## src/rtl/store_bank_pkg.sv

```systemverilog
// store_bank_pkg: shared state type and default sizing for the calculator memory bank
package store_bank_pkg;
  typedef enum logic {IDLE, CLEAR} state_t;
  localparam int DEFAULT_WIDTH = 8;
  localparam int DEFAULT_DEPTH = 4;
endpackage

```

## src/rtl/store_bank.sv

```systemverilog
// store_bank: DEPTH-slot memory with overwrite/accumulate store, registered recall and clear sweep
module store_bank
  import store_bank_pkg::*;
#(
  parameter int WIDTH = DEFAULT_WIDTH,
  parameter int DEPTH = DEFAULT_DEPTH,
  localparam int AW = $clog2(DEPTH)
) (
  input  logic             clk,
  input  logic             rst_n,
  input  logic [WIDTH-1:0] A,
  input  logic [AW-1:0]    addr,
  input  logic             store,
  input  logic             add_mode,
  input  logic             recall,
  input  logic             clear,
  output logic [WIDTH-1:0] Y,
  output logic             y_valid,
  output logic             slot_valid,
  output logic             ovf,
  output logic             busy
);
  localparam logic [AW-1:0] LAST = AW'(DEPTH - 1);
  logic [WIDTH-1:0] mem [DEPTH];
  logic [DEPTH-1:0] valid;
  state_t           state;
  logic [AW-1:0]    idx;
  logic             hit, wr;
  logic [WIDTH-1:0] cur, wdata;
  logic [WIDTH:0]   sum;
  assign hit   = int'(addr) < DEPTH;
  assign wr    = store && hit;
  assign cur   = hit ? mem[addr] : '0;
  assign sum   = {1'b0, cur} + {1'b0, A};
  assign wdata = add_mode ? sum[WIDTH-1:0] : A;
  assign busy  = state == CLEAR;
  // recall is write-first: a same-cycle store to the same slot is forwarded to Y
  always_ff @(posedge clk or negedge rst_n)
    if (!rst_n) begin
      for (int i = 0; i < DEPTH; i++) mem[i] <= '0;
      valid      <= '0;
      Y          <= '0;
      y_valid    <= 1'b0;
      slot_valid <= 1'b0;
      ovf        <= 1'b0;
      state      <= IDLE;
      idx        <= '0;
    end else if (busy) begin
      mem[idx]   <= '0;
      valid[idx] <= 1'b0;
      idx        <= idx == LAST ? '0 : idx + 1'b1;
      state      <= idx == LAST ? IDLE : CLEAR;
      y_valid    <= 1'b0;
    end else if (clear) begin
      state      <= CLEAR;
      idx        <= '0;
      y_valid    <= 1'b0;
    end else begin
      if (wr) begin
        mem[addr]   <= wdata;
        valid[addr] <= 1'b1;
        ovf         <= add_mode & sum[WIDTH];
      end
      if (recall) begin
        Y          <= wr ? wdata : cur;
        slot_valid <= hit && (store || valid[addr]);
      end
      y_valid <= recall;
    end
endmodule
```

## config.mk

```make
export PLATFORM = ihp-sg13g2
export DESIGN_NAME = store_bank
export DESIGN_NICKNAME = d
export VERILOG_FILES = /design/src/rtl/store_bank_pkg.sv /design/src/rtl/store_bank.sv
export SDC_FILE = /design/constraint.sdc
export NUM_CORES = 1
export LEC_CHECK = 0
export ABC_AREA = 1
export BUFFER_PORTS_ARGS = -buffer_cell sg13g2_buf_1
export CELL_PAD_IN_SITES_DETAIL_PLACEMENT = 1
export CELL_PAD_IN_SITES_GLOBAL_PLACEMENT = 2
export CORE_ASPECT_RATIO = 0.5
export CORE_MARGIN = 25
export CORE_UTILIZATION = 41
export CTS_CLUSTER_DIAMETER = 60
export DETAILED_ROUTE_END_ITERATION = 6
export PLACE_DENSITY_LB_ADDON = 0.1
export SLEW_MARGIN = 20
export SYNTH_ARGS = -nofsm -noshare
export SYNTH_HDL_FRONTEND = slang
export SYNTH_SLANG_ARGS = --single-unit
export TNS_END_PERCENT = 10
```

## constraint.sdc

```tcl
create_clock -name clk -period 3.47 [get_ports clk]
set_clock_uncertainty 0.05 [all_clocks]
set_input_delay 0.5205 -clock clk [delete_from_list [all_inputs] [get_ports clk]]
set_output_delay 0.5205 -clock clk [all_outputs]
set_load 0.01 [all_outputs]
```

* Yosys cells after proc, flatten, opt, wreduce, memory -nomap -nowiden
Cells that the tools add are included.
** Word-level totals
- Register bits :: 50
- Latch bits :: 0
- RAM bits :: 0
- Memory bits (read-only) :: 0
- Input port bits :: 16
- Output and inout bits :: 12
- Logic and storage cells :: 73
- Memories kept :: 0
** Operators by class
- Add/subtract/negate cells :: 2
- Multipliers :: 0
- Divide/modulo/power cells :: 0
- Order comparisons :: 8
- Eq/ne operators :: 2
- Shift operators :: 0
- Multiplexer cells :: 30
- Bitwise operators :: 10
- Reductions and logical operators :: 10
** Operators with widths (count)
- $mux 32 :: 3
- $mux 8 :: 6
- $and 32x32->32 :: 1
- $bwmux 32 :: 1
- $demux 8 s2 :: 2
- $not 32->32 :: 1
- $bmux 8 s2 :: 1
- $mux 4 :: 3
- $add 8x8->9 :: 1
- $mux 1 :: 8
- $ge 3x3->1 const B :: 2
- $lt 2x3->1 const B :: 2
- $lt 3x1->1 const B :: 2
- $mux 2 :: 3
- $not 2->3 :: 2
- $reduce_and 3->1 :: 2
- $and 4x4->4 :: 1
- $demux 1 s2 :: 2
- $ge 2x1->1 const B :: 2
- $logic_and 1x1->1 :: 4
- $not 4->4 :: 1
- $or 4x4->4 :: 1
- $reduce_bool 2->1 :: 2
- $add 2x1->2 const B :: 1
- 7 further kinds :: 8

* Longest topological paths before layout
Gate-level depths: netlist (run 1).
- Depth in word-level cells :: 10
- Gate-level depth with buffers :: 21
- Mapped depth without buffers :: 20

* Least setup slack after synthesis (run 1)
Ideal clock, no wire load.
- Kind :: in2reg
- Start :: input addr[0]
- End :: register Y[7]
- Library setup time :: 0.121 ns
- Arrival time :: 1.708 ns
- Setup slack :: 1.591 ns
- Stages :: 18
- Buffers on the path :: 1
- Cell sequence :: buf_8 -> nor2_2 -> a22oi_1 -> nand2_2 -> xor2_1 -> nand2_2 -> nand2_2 -> nand2_2 -> nand2_2 -> nand2_2 -> nand2_2 -> nand2_2 -> nand3_1 -> nand2_2 -> nand2_1 -> nand3_1 -> nand3_1 -> nand2_1
** On the way
- Word-level cells in the longest chain between the ends :: 7
** Ends and longest elaborated chain
- start, declared :: RTL line store_bank.sv:12 : input logic [AW-1:0] addr,
- $not 2->3 (implied by the code) (*) :: RTL line store_bank.sv:33 : assign cur = hit ? mem[addr] : '0;
- $bmux 8 s2 (*) :: RTL line store_bank.sv:33
- $mux 8 (implied by the code) (*) (2 in a row) :: RTL line store_bank.sv:33
- $add 8x8->9 :: RTL line store_bank.sv:34 : assign sum = {1'b0, cur} + {1'b0, A};
- $mux 8 :: RTL line store_bank.sv:35 : assign wdata = add_mode ? sum[WIDTH-1:0] : A;
- $mux 8 (*) :: RTL line store_bank.sv:65 : Y <= wr ? wdata : cur;
- end signal, assigned :: RTL line store_bank.sv:65
- end, declared :: RTL line store_bank.sv:17 : output logic [WIDTH-1:0] Y,
Mark *: on every way between the ends. The rest lies on a longest branch, timed or not. The select of a mux whose other input is x is not followed.
A chain may end at the register's enable or synchronous reset.

* Worst setup path after layout (run 1)
- Start :: input addr[1]
- End :: register mem[31] (netlist name)
** On the way
- Word-level cells in the longest chain between the ends :: 10
- Elaborated cells between the ends (all ways) :: 15
- Those cells by class :: add/sub (1); order compare (2); mux (10); bitwise (1); reduce/logical (1)
** Ends and longest elaborated chain
- $not 2->3 (implied by the code) (*) :: RTL line store_bank.sv:33, store_bank.sv:60
- $bmux 8 s2 :: RTL line store_bank.sv:33
- $mux 8 (implied by the code) (2 in a row) :: RTL line store_bank.sv:33
- $add 8x8->9 :: RTL line store_bank.sv:34
- $mux 8 :: RTL line store_bank.sv:35
- $bwmux 32 (*) :: RTL line store_bank.sv:60 : mem[addr] <= wdata;
- $mux 32 (*) :: RTL line store_bank.sv:59 : if (wr) begin
- $mux 32 (*) :: RTL line store_bank.sv:54 : end else if (clear) begin
- $mux 32 (*) :: RTL line store_bank.sv:48 : end else if (busy) begin
- end signal, assigned by index :: RTL line store_bank.sv:60
- end, declared :: RTL line store_bank.sv:24 : logic [WIDTH-1:0] mem [DEPTH];
Marked as above.

==> summary.md, run 1 <==
| Metric | Value |
|---|---|
| Diodes inserted | `0` |
| Largest family of logic cells by synthesized area | `simple AND/OR/NAND/NOR gates` |
| DIE WIDTH | `between 200 and 250 microns` |
| R2r setup slk | `between 1500 and 2000 ps` |
| Antenna violations before repair | `0` |
| Final min period | `about 2200 ps` |
| Fill cells | `761` |
| Cells on worst reg2reg path | `19` |
| Via count | `2249` |
| Synth-to-layout area growth | `9.38%` |
| Area of the mapped netlist | `4720 sq um` |
| First-pass GRT wire length | `16500 microns` |
| FF/Latch Area | `2450 sq um` |
| Fin. max-slew vios | `0` |
| Type of the tightest min-delay check | `register to register` |
| Int Power | `1.35 mW` |
| Hold Buf Count CTS | `0` |
| GRT busiest layer | `Metal2` |
| DR vias/cell | `6.25` |
| Total GRT Usage | `5.71%` |
| CTS H-tree lvls | `3` |
| Clock latency on the worst-skew pair | `180 ps` |
| Max Freq | `0.445 GHz` |
| Post-synthesis simple-gate area fraction | `23.9%` |
| Maximum number of pins on one net before global-route repair | `9` |
| Worst Path Max Fanout | `8` |
| Synthesis Warnings | `1` |
| Well-Tap Cells | `0` |
| Period utilisation layout | `between 60 and 70%` |
| Num CTS Buffers | `9` |
| # rows | `19` |
| Core Region | `10900 sq um` |
| Switching part of the total | `26.0%` |
| Share of layout cells above drive strength 1 | `around 8.1%` |
| Final GP Congestion | `just under 0.5` |
| Unrepaired setup endpoints after global routing | `no` |
| Crit path kind | `input port to register` |
| Place WS | `1030 ps` |
| Clock slew at reported path FFs | `approximately 30 ps` |
| Max IR drop VDD | `0.00538 V` |
| MaxCap Viol Count | `0` |
| Critical R2R Launch | `mem[24]$_DFFE_PN0P_` |
| Setup WS post-layout | `approximately 1200 ps` |
| Endpoint, Worst Hold | `mem[30]$_DFFE_PN0P_` |
| Hold Path Cell Cnt | `2` |
| Setup TNS | `0 ps` |
| Final ANT Viol Nets | `0` |
| Pins over their fanout limit | `0` |
| Post-synthesis compound-gate area fraction | `15.1%` |
| Rel. slew slack | `between 80% and 90%` |
| Total gr overflow | `0` |
| Setup bufs post-CTS | `0` |
| Power Dens Cells | `353 nW/um^2` |
| Synthesized instance count | `310` |
| Gate power share | `21.7%` |
| DRC | `0` |
| Vias in the first global route | `2499` |
| Sequential share of power | `a little under 60%` |
| Initial Util | `roughly 43%` |
| Post-synthesis mux area share | `0%` |
| Post-DP Area | `4920 sq um` |
| Metal2 Use GR | `13.1%` |
| Worst Max-Slew Pin Slew | `485 ps` |
| Detailed Place HPWL | `around 8400 microns` |
| Sw power | `0.475 mW` |
| Hold Vio Cnt, Final | `0` |
| Wire per inst | `29.1 microns` |
| Yosys cell types | `26` |
| Port Buffers | `27` |
| Detailed Routing Iterations Pass 1 | `4` |
| DIE AREA | `roughly 25000 sq um` |
| Worst EP required | `3480 ps` |
| Mean Syn Cell Area | `15.2 sq um` |
| Status | `finished, final reports clean` |
| Worst Path Arrival | `approximately 2300 ps` |
| Xor-xnor portion of the synthesized cell area | `under 10%` |
| FF+latch count, synth | `50` |
| Sink Count | `50` |
| Clock network fraction of total power | `19.1%` |
| Drt total wl | `about 10000 microns` |
| TritonCTS clock tree | `built` |
| IO Pins | `28` |
| Leakage | `around 340 nW` |
| Metal3 Use GR | `between 10% and 20%` |
| CP endpoint kind | `register` |
| Worst Setup Start Kind | `input port` |
| Register area share after synthesis | `51.9%` |
| Hold Crit Start | `mem[30]$_DFFE_PN0P_` |
| Fin nets | `372` |
| Multi-input logic area | `1990 sq um` |
| RR Endpoint | `mem[31]$_DFFE_PN0P_` |
| Net Count, Synth | `326` |
| Deepest clock path buffer count | `2` |
| Metal4 usage | `0%` |
| Initial DRC count | `102` |
| Post-CTS resize count | `0` |
| Post-route cell area | `5160 sq um` |
| Final setup fails | `0` |
| Clock Tree Root | `buf_8` |
| Die H | `126 microns` |
## cell type report
cell class	count	share of cell area (%)
clock buffers	9	4.11
clock inverters	6	0.632
inverters	33	3.65
multi-input cells	222	38.5
flip-flops and latches	50	47.4
repair buffers	40	5.62
## cell families (layout without fill, tap and decap cells)
logic type | count (synthesis) | after routing
DFF | 50 | 50
AOI/OAI and AO/OA | 74 | 74
buffers and inverters | 38 | 88
and+or+nand+nor | 138 | 138
xor gates and xnor gates | 10 | 10
## worst max path at each step
stage | from | endpoint | slack, ps | depth (start not counted)
global placement | addr[1] | Y[7]$_DFFE_PN0P_ | 1150 | 18
floorplan | addr[0] | Y[7]$_DFFE_PN0P_ | 1590 | 18
finish | addr[1] | mem[31]$_DFFE_PN0P_ | 1220 | 18
global route | addr[1] | mem[15]$_DFFE_PN0P_ | 1080 | 20
CTS | addr[1] | mem[31]$_DFFE_PN0P_ | 1230 | 20
detailed placement | addr[1] | mem[31]$_DFFE_PN0P_ | 1030 | 20
## critical path, stage by stage
cell and delay, ps:
buf_1 180, nor2_2 80, buf_1 170, a22oi_1 130, nand2_2 100, xor2_1 130
nand2_2 70, nand2_2 70, nand2_2 40, nand2_2 70, nand2_2 40, nand2_2 60
nand2_2 40, nand3_1 110, nand3_1 60, nand3_1 220, nand3_1 90, nand2_1 60
## flip-flops by register name (all words and copies together) (netlist names)
name,flops
mem,32
slot_valid,1
busy,1
valid,4
Y,8
y_valid,1
idx,2
ovf,1
## synthesized netlist by cell type (all sizes together)
library cell	n	area share [%]
nand3b	1	0.27
or2	1	0.23
a21o	3	0.81
nor2b	7	1.3
a21oi	6	1.2
xor2	4	1.2
nor3	3	0.58
o21ai	47	9.0
a22oi	18	4.1
and3	3	0.81
nor2	18	3.0
dfrbpq	50	52
nand2	90	15
nand3	12	2.3
nand2b	1	0.19
xnor2	6	1.8
inv	33	4.0
buf	5	2.0
and2	2	0.38
## stage by stage
stage	hold slack, ps	power [mW]	cells	utilization [%]
global placement	228	1.46	345	45.3
floorplan	216	1.33	310	-
detailed placement	234	1.48	345	45.3
global route	259	1.91	360	47.6
finish	243	1.82	360	47.6
CTS	243	1.83	360	47.6
## power groups by stage
stage,Clock (mW),Sequential [mW],Combinational [mW]
finish,0.349,1.08,0.395
CTS,0.353,1.08,0.397
global placement,0,1.08,0.380
detailed placement,0,1.09,0.394
global route,0.375,1.09,0.447
floorplan,0,1.08,0.253
## routing by layer
layer	share of wire, %	wire length (microns)
Metal5	0	0
Metal4	0.89	93
Metal3	49	5180
Metal2	50	5210
## layout by cell type (no fill, tap or decap), drive strengths merged, types with 2 or more instances in the layout
master | Yosys | layout
xor2 | 4 | 4
a22oi | 18 | 18
nand2 | 90 | 90
nor2b | 7 | 7
nor3 | 3 | 3
xnor2 | 6 | 6
dfrbpq | 50 | 50
buf | 5 | 49
nand3 | 12 | 12
a21o | 3 | 3
o21ai | 47 | 47
and3 | 3 | 3
a21oi | 6 | 6
inv | 33 | 39
nor2 | 18 | 18
and2 | 2 | 2
Power figures use the tool's default switching activity.
==> run 2: changes to the inputs <==
--- a/config.mk
+++ b/config.mk
@@ -11,7 +11,7 @@
 export CELL_PAD_IN_SITES_GLOBAL_PLACEMENT = 2
 export CORE_ASPECT_RATIO = 0.5
 export CORE_MARGIN = 25
-export CORE_UTILIZATION = 41
+export CORE_UTILIZATION = 38
 export CTS_CLUSTER_DIAMETER = 60
 export DETAILED_ROUTE_END_ITERATION = 6
 export PLACE_DENSITY_LB_ADDON = 0.1
==> constraint.sdc (replaced) <==
create_clock -name clk -period 2.17 [get_ports clk]
set_clock_uncertainty 0.05 [all_clocks]
set_input_delay 0.3255 -clock clk [delete_from_list [all_inputs] [get_ports clk]]
set_output_delay 0.3255 -clock clk [all_outputs]
set_load 0.01 [all_outputs]
==> run 2 against run 1 <==
Net effect:
- combinational power rose by 56%
- register-to-register slack got worse by 1200 ps
- hold slack got worse by 0.73 ps
- clock power rose by 60%
- critical path type unchanged
- global-route usage fell by 0.18 points
- sequential power rose by 60%
- flip-flop and latch count did not move
- via count fell by 0.76%
==> summary.md, run 2 (synthesized netlist as in run 1, its figures left out) <==
| Metric | Value |
|---|---|
| Status | `finished, final reports clean` |
| Clock Tree Root | `buf_8` |
| Pins over their fanout limit | `0 (unchanged)` |
| Post-CTS resize count | `0 (unchanged)` |
| Critical R2R Launch | `mem[24]$_DFFE_PN0P_` |
| MaxCap Viol Count | `0 (unchanged)` |
| Worst Path Arrival | `1990 ps (-270 ps)` |
| R2r setup slk | `470 ps (-1200 ps)` |
| Type of the tightest min-delay check | `register to register` |
| Deepest clock path buffer count | `2 (unchanged)` |
| CP max stage delay | `190 ps (-30 ps)` |
| Clock latency on the worst-skew pair | `180 ps (about the same)` |
| Initial Util | `39.8% (-3.7 points)` |
| Maximum number of pins on one net before global-route repair | `9 (unchanged)` |
| Power Dens Cells | `558 nW/um^2 (+58%)` |
| Fin nets | `377 (+1.3%)` |
| Initial DRC count | `110 (+7.8%)` |
| DR WL Metal4 | `107 microns (+15%)` |
| Fin. max-slew vios | `0 (unchanged)` |
| Cells on worst reg2reg path | `19 (unchanged)` |
| Max Freq | `0.504 GHz` |
| Total gr overflow | `0 (unchanged)` |
| Port Buffers | `27 (unchanged)` |
| Unrepaired setup endpoints after global routing | `no` |
| Setup WS post-layout | `186 ps (-1040 ps)` |
| Fill cells | `853 (+12%)` |
| Well-Tap Cells | `0 (unchanged)` |
| Crit path kind | `input port to register` |
| TritonCTS clock tree | `built` |
| Place WS | `10.4 ps (-1020 ps)` |
| Worst Path Max Fanout | `8 (unchanged)` |
| Wire per inst | `28.9 microns (-0.67%)` |
| DRC | `0 (unchanged)` |
| Routed length on Metal2 | `5260 microns (+0.94%)` |
| Diodes inserted | `0 (unchanged)` |
| Hold Path Cell Cnt | `2 (unchanged)` |
| DIE WIDTH | `208 microns (+2.9%)` |
| # rows | `20 (+1)` |
| Post-route cell area | `5200 sq um (+0.74%)` |
| Setup bufs post-CTS | `0 (unchanged)` |
| Cell family contributing the most delay on the critical path | `simple AND/OR/NAND/NOR gates` |
| Hold Buf Count CTS | `0 (unchanged)` |
| Cell mode on critical path | `nand2_2` |
| Detailed Routing Iterations Pass 1 | `4 (unchanged)` |
| Clock slew at reported path FFs | `30 ps (about the same)` |
| First-pass GRT wire length | `16300 microns (-1.3%)` |
| Drt total wl | `10600 microns (+0.71%)` |
| Vias in the first global route | `2395 (-4.2%)` |
| Top Registers | `mem: 32 flops, Y: 8 flops, valid: 4 flops` |
| Final GP Congestion | `0.489 (+0.95%)` |
| Final core occ | `43.8% (-3.7 points)` |
| Worst EP required | `2180 ps (-1300 ps)` |
| CP Cell Sequence | `buf_1 -> nand2_2 -> inv_2 -> a22oi_1 -> nand2_2 -> xor2_1 -> nand2_2 -> nand2_2 -> nand2_2 -> nand2_2 -> nand2_2 -> nand2_2 -> nand2_2 -> nand3_1 -> nand2_2 -> nand2_1 -> nand3_1 -> nand3_1 -> nand2_1` |
| Most flop-heavy register | `mem` |
| Max IR drop VDD | `0.00776 V (+44%)` |
| Metal3 wire len | `5190 microns (+0.21%)` |
| Worst Max-Slew Pin Slew | `513 ps (+27.7 ps)` |
| Endpoint, Worst Hold | `mem[21]$_DFFE_PN0P_` |
| Total power | `2.90 mW (+59%)` |
| Num CTS Buffers | `9 (unchanged)` |
| Hold Crit Start | `mem[21]$_DFFE_PN0P_` |
| Leakage | `406 nW (+18%)` |
| CP max-delay cell | `nand3_1` |
| Final ANT Viol Nets | `0 (unchanged)` |
| Final min period | `1980 ps` |
| Worst Setup Start Kind | `input port` |
| Commonest non-fill, non-tap cells in the layout | `77 x nand2_1, 50 x dfrbpq_1, 47 x o21ai_1, 44 x buf_1, 36 x inv_1` |
| Core Region | `11900 sq um (+9.3%)` |
| Hold Vio Cnt, Final | `0 (unchanged)` |
| CP endpoint kind | `register` |
| RR Endpoint | `mem[7]$_DFFE_PN0P_` |
| CTS H-tree lvls | `3 (unchanged)` |
| Share of layout cells above drive strength 1 | `8.22% (+0.16 points)` |
| Die H | `129 microns (+2.3%)` |
| Period utilisation layout | `about nine tenths` |
| Commonest non-fill, non-tap cell in the layout | `nand2_1` |
| IO Pins | `28 (unchanged)` |
| Rel. slew slack | `79.6% (-1.1 points)` |
| DIE AREA | `26700 sq um (+5.3%)` |
| Flip-flop count of the largest register after layout | `32 (unchanged)` |
| Setup TNS | `0 ps (unchanged)` |
| Final setup fails | `0 (unchanged)` |
| Detailed Place HPWL | `8520 microns (+0.89%)` |
| Post-DP Area | `4960 sq um (+0.77%)` |
| Total GRT Usage | `5.53% (-0.18 points)` |
| Via count | `2232 (-0.76%)` |
| DR vias/cell | `6.12 (-2.1%)` |
| Sink Count | `50 (unchanged)` |
| CP Buf/Inv Count | `2 (unchanged)` |
| Antenna violations before repair | `0 (unchanged)` |
| Synth-to-layout area growth | `10.2%` |
-- run 2: cell types whose count changed in the layout (fill, tap and decap cells not counted), sizes merged --
cell  change
buf       +5
-- run 2: worst max path at each step --
| stage | slack [ps] | start | cells after the start | to |
|---|---|---|---|---|
| after floorplan | 490 | addr[0] | 18 | Y[7]$_DFFE_PN0P_ |
| after global placement | 50 | addr[0] | 20 | mem[7]$_DFFE_PN0P_ |
| after detailed placement | 10 | addr[1] | 19 | mem[7]$_DFFE_PN0P_ |
| after CTS | 210 | addr[1] | 19 | mem[7]$_DFFE_PN0P_ |
| after global routing | 40 | addr[1] | 19 | mem[7]$_DFFE_PN0P_ |
| final | 190 | addr[1] | 19 | mem[7]$_DFFE_PN0P_ |
-- run 2: report_power, final --
group,switching (mW),total [mW],internal (mW)
Clock,0.243,0.557,0.314
Sequential,0.0995,1.73,1.63
Combinational,0.401,0.617,0.216
-- run 2: final cells by class --
class | count | area [sq um] | area share, %
Clock buffer | 9 | 212 | 4.08
Clock inverter | 6 | 32.7 | 0.628
Inverter | 33 | 189 | 3.63
Multi-Input combinational cell | 222 | 1990 | 38.3
Sequential cell | 50 | 2450 | 47.1
Timing Repair Buffer | 45 | 328 | 6.31
-- run 2: worst reg2reg max path: cells and delay by family, from the launching register on --
kind | cells | stage delay [ps]
AND/OR/NAND/NOR | 17 | 1170
flip-flops | 1 | 190
AO/OA/AOI/OAI | 1 | 140
buffers and inverters | 1 | 40
-- run 2: routing by layer --
layer | up-vias | share of wire (%) | track usage (%)
Metal2 | 1048 | 50 | 12.9
Metal4 | 0 | 1.0 | 0
Metal3 | 9 | 49 | 9.59
Metal1 | 1175 | - | -
Metal5 | - | 0 | 0
-- run 2: per-stage QoR --
step / hold WS, ps / std cells
CTS: 242 / 365
detailed placement: 232 / 350
global placement: 227 / 350
global route: 261 / 365
floorplan: 216 / 310
finish: 242 / 365
==> run 3: changes to the inputs <==
--- a/config.mk
+++ b/config.mk
@@ -6,11 +6,11 @@
 export NUM_CORES = 1
 export LEC_CHECK = 0
 export ABC_AREA = 1
-export BUFFER_PORTS_ARGS = -buffer_cell sg13g2_buf_1
+export BUFFER_PORTS_ARGS = -buffer_cell sg13g2_buf_2
 export CELL_PAD_IN_SITES_DETAIL_PLACEMENT = 1
 export CELL_PAD_IN_SITES_GLOBAL_PLACEMENT = 2
 export CORE_ASPECT_RATIO = 0.5
-export CORE_MARGIN = 25
+export CORE_MARGIN = 20
 export CORE_UTILIZATION = 38
 export CTS_CLUSTER_DIAMETER = 60
 export DETAILED_ROUTE_END_ITERATION = 6
==> run 3 against run 2 <==
Net effect:
- final area increased by 0.63%
- global-route usage increased by 0.78 points
- clock power increased by 1%
- largest cell class unchanged
==> summary.md, run 3 (synthesized netlist as in run 1, its figures left out) <==
| Metric | Value |
|---|---|
| Top Registers | `mem: 32 flops, Y: 8 flops, valid: 4 flops` |
| Unrepaired setup endpoints after global routing | `no` |
| Most flop-heavy register | `mem` |
| Post-Place Cells | `348 (-0.57%)` |
| Clock Tree Root | `buf_8` |
| Share of layout cells above drive strength 1 | `15.4% (+7.2 points)` |
| Power Dens Cells | `558 nW/um^2 (+0.11%)` |
| Hold Buf Count CTS | `0 (unchanged)` |
| Period utilisation layout | `86.6% (-4.8 points)` |
| Worst Path Arrival | `1890 ps (-100 ps)` |
| Setup bufs post-CTS | `0 (unchanged)` |
| Final GP Congestion | `0.481 (-1.7%)` |
| Leakage | `406 nW (about the same)` |
| # rows | `20 (unchanged)` |
| R2r setup slk | `450 ps (-20 ps)` |
| IO Pins | `28 (unchanged)` |
| MaxCap Viol Count | `0 (unchanged)` |
| Total GRT Usage | `6.31% (+0.78 points)` |
| Worst EP required | `2190 ps (about the same)` |
| Vias in the first global route | `2475 (+3.3%)` |
| Final hold slack | `238 ps (-4.13 ps)` |
| Initial Util | `39.7% (-0.12 points)` |
| Diodes inserted | `0 (unchanged)` |
| Crit path kind | `input port to register` |
| Flip-flop count of the largest register after layout | `32 (unchanged)` |
| Endpoint, Worst Hold | `mem[3]$_DFFE_PN0P_` |
| First-pass GRT wire length | `16400 microns (+0.40%)` |
| Status | `finished, final reports clean` |
| Clock slew at reported path FFs | `30 ps (about the same)` |
| Post-CTS resize count | `0 (unchanged)` |
| Fin nets | `375 (-0.53%)` |
| Commonest non-fill, non-tap cells in the layout | `77 x nand2_1, 50 x dfrbpq_1, 47 x o21ai_1, 36 x inv_1, 27 x buf_2` |
| Final setup fails | `0 (unchanged)` |
| Antenna violations before repair | `0 (unchanged)` |
| Worst Max-Slew Pin Slew | `476 ps (-36.3 ps)` |
| Total gr overflow | `0 (unchanged)` |
| DIE AREA | `23500 sq um (-12%)` |
| Commonest non-fill, non-tap cell in the layout | `nand2_1` |
| Post-route cell area | `5230 sq um (+0.63%)` |
| Pins over their fanout limit | `0 (unchanged)` |
| Cells on worst reg2reg path | `19 (unchanged)` |
| DRC | `0 (unchanged)` |
| Deepest clock path buffer count | `2 (unchanged)` |
| Clock latency on the worst-skew pair | `180 ps (about the same)` |
| Setup WS post-layout | `291 ps (+105 ps)` |
| Initial DRC count | `83 (-25%)` |
| Max Freq | `0.532 GHz (+5.6%)` |
| Detailed Routing Iterations Pass 1 | `4 (unchanged)` |
| DIE WIDTH | `198 microns (-4.8%)` |
| Detailed Place HPWL | `8330 microns (-2.3%)` |
| Hold Crit Start | `mem[3]$_DFFE_PN0P_` |
| Well-Tap Cells | `0 (unchanged)` |
| Drt total wl | `10400 microns (-1.9%)` |
| Num CTS Buffers | `9 (unchanged)` |
| Hold Path Cell Cnt | `2 (unchanged)` |
| CP max stage delay | `200 ps (about the same)` |
| CP Cell Sequence | `buf_2 -> inv_4 -> nor2_2 -> a22oi_1 -> nand2_2 -> xor2_1 -> nand2_2 -> nand2_2 -> nand2_2 -> nand2_2 -> nand2_2 -> nand2_2 -> nand2_2 -> nand3_1 -> nand2_2 -> nand2_1 -> nand3_1 -> nand3_1 -> nand2_1` |
| TritonCTS clock tree | `built` |
| Post-DP Area | `4990 sq um (+0.66%)` |
| Setup TNS | `0 ps (unchanged)` |
| Fin. max-slew vios | `0 (unchanged)` |
| Synth-to-layout area growth | `10.9%` |
| Port Buffers | `27 (unchanged)` |
| CP max-delay cell | `nand3_1` |
| CP endpoint kind | `register` |
| Worst Path Max Fanout | `8 (unchanged)` |
| Cell mode on critical path | `nand2_2` |
| Max IR drop VDD | `0.0199 V (+160%)` |
| Worst Setup Start Kind | `input port` |
| CP Buf/Inv Count | `2 (unchanged)` |
| Die H | `119 microns (-7.8%)` |
| DR vias/cell | `6.15 (+0.55%)` |
| Critical R2R Launch | `mem[24]$_DFFE_PN0P_` |
| Finished Layout Cells | `363 (-0.55%)` |
| Via count | `2232 (unchanged)` |
| Final min period | `1880 ps (-105 ps)` |
| Final ANT Viol Nets | `0 (unchanged)` |
| Rel. slew slack | `81.0% (+1.4 points)` |
| Wire per inst | `28.5 microns (-1.4%)` |
| Cell family contributing the most delay on the critical path | `simple AND/OR/NAND/NOR gates` |
| Core Region | `11900 sq um (+0.31%)` |
| CTS H-tree lvls | `3 (unchanged)` |
| RR Endpoint | `mem[7]$_DFFE_PN0P_` |
| Type of the tightest min-delay check | `register to register` |
| Sink Count | `50 (unchanged)` |
| Maximum number of pins on one net before global-route repair | `9 (unchanged)` |
| Hold Vio Cnt, Final | `0 (unchanged)` |
| Place WS | `82.0 ps (+71.5 ps)` |
## run 3: layout make-up
cell class | instances | area, sq um
clock inverters | 6 | 32.7
inverters | 33 | 189
flip-flops and latches | 50 | 2450
clock buffers | 9 | 212
multi-input cells | 222 | 1990
repair buffers | 43 | 361
fillers | 855 | 6670
## run 3: routing by layer
| metal | vias to the layer above | track usage [%] | routed length [microns] |
|---|---|---|---|
| Metal3 | 19 | 11.4 | 5170 |
| Metal5 | - | 0 | 0 |
| Metal2 | 1049 | 14.1 | 5070 |
| Metal4 | 0 | 0 | 105 |
| Metal1 | 1164 | - | - |
## run 3: worst max-delay path by stage
stage / startpoint / endpoint / slack (ps) / cells after the start
floorplan: addr[0] / Y[7]$_DFFE_PN0P_ / 490 / 18
global placement: addr[1] / mem[31]$_DFFE_PN0P_ / 150 / 19
detailed placement: addr[1] / mem[7]$_DFFE_PN0P_ / 80 / 19
CTS: addr[1] / mem[7]$_DFFE_PN0P_ / 280 / 19
global route: addr[1] / mem[7]$_DFFE_PN0P_ / 110 / 19
finish: addr[1] / mem[7]$_DFFE_PN0P_ / 290 / 19
## run 3: worst min-delay path, cell delays in order, from the launching register on
cell      delay, ps
dfrbpq_1        180
nand2_1          40
o21ai_1          40
## run 3: report_power, final
group / switching (mW) / internal (mW)
Combinational: 0.400 / 0.234
Clock: 0.251 / 0.314
Sequential: 0.0959 / 1.63
Total: 0.747 / 2.18
## run 3: metrics by stage
stage          total power, mW  utilization, %
4_1_cts                   2.95            44.0
5_1_grt                   3.09            44.0
3_5_place_dp              2.39            41.9
6_report                  2.92            44.0
2_1_floorplan             2.13               -
3_3_place_gp              2.37            41.9
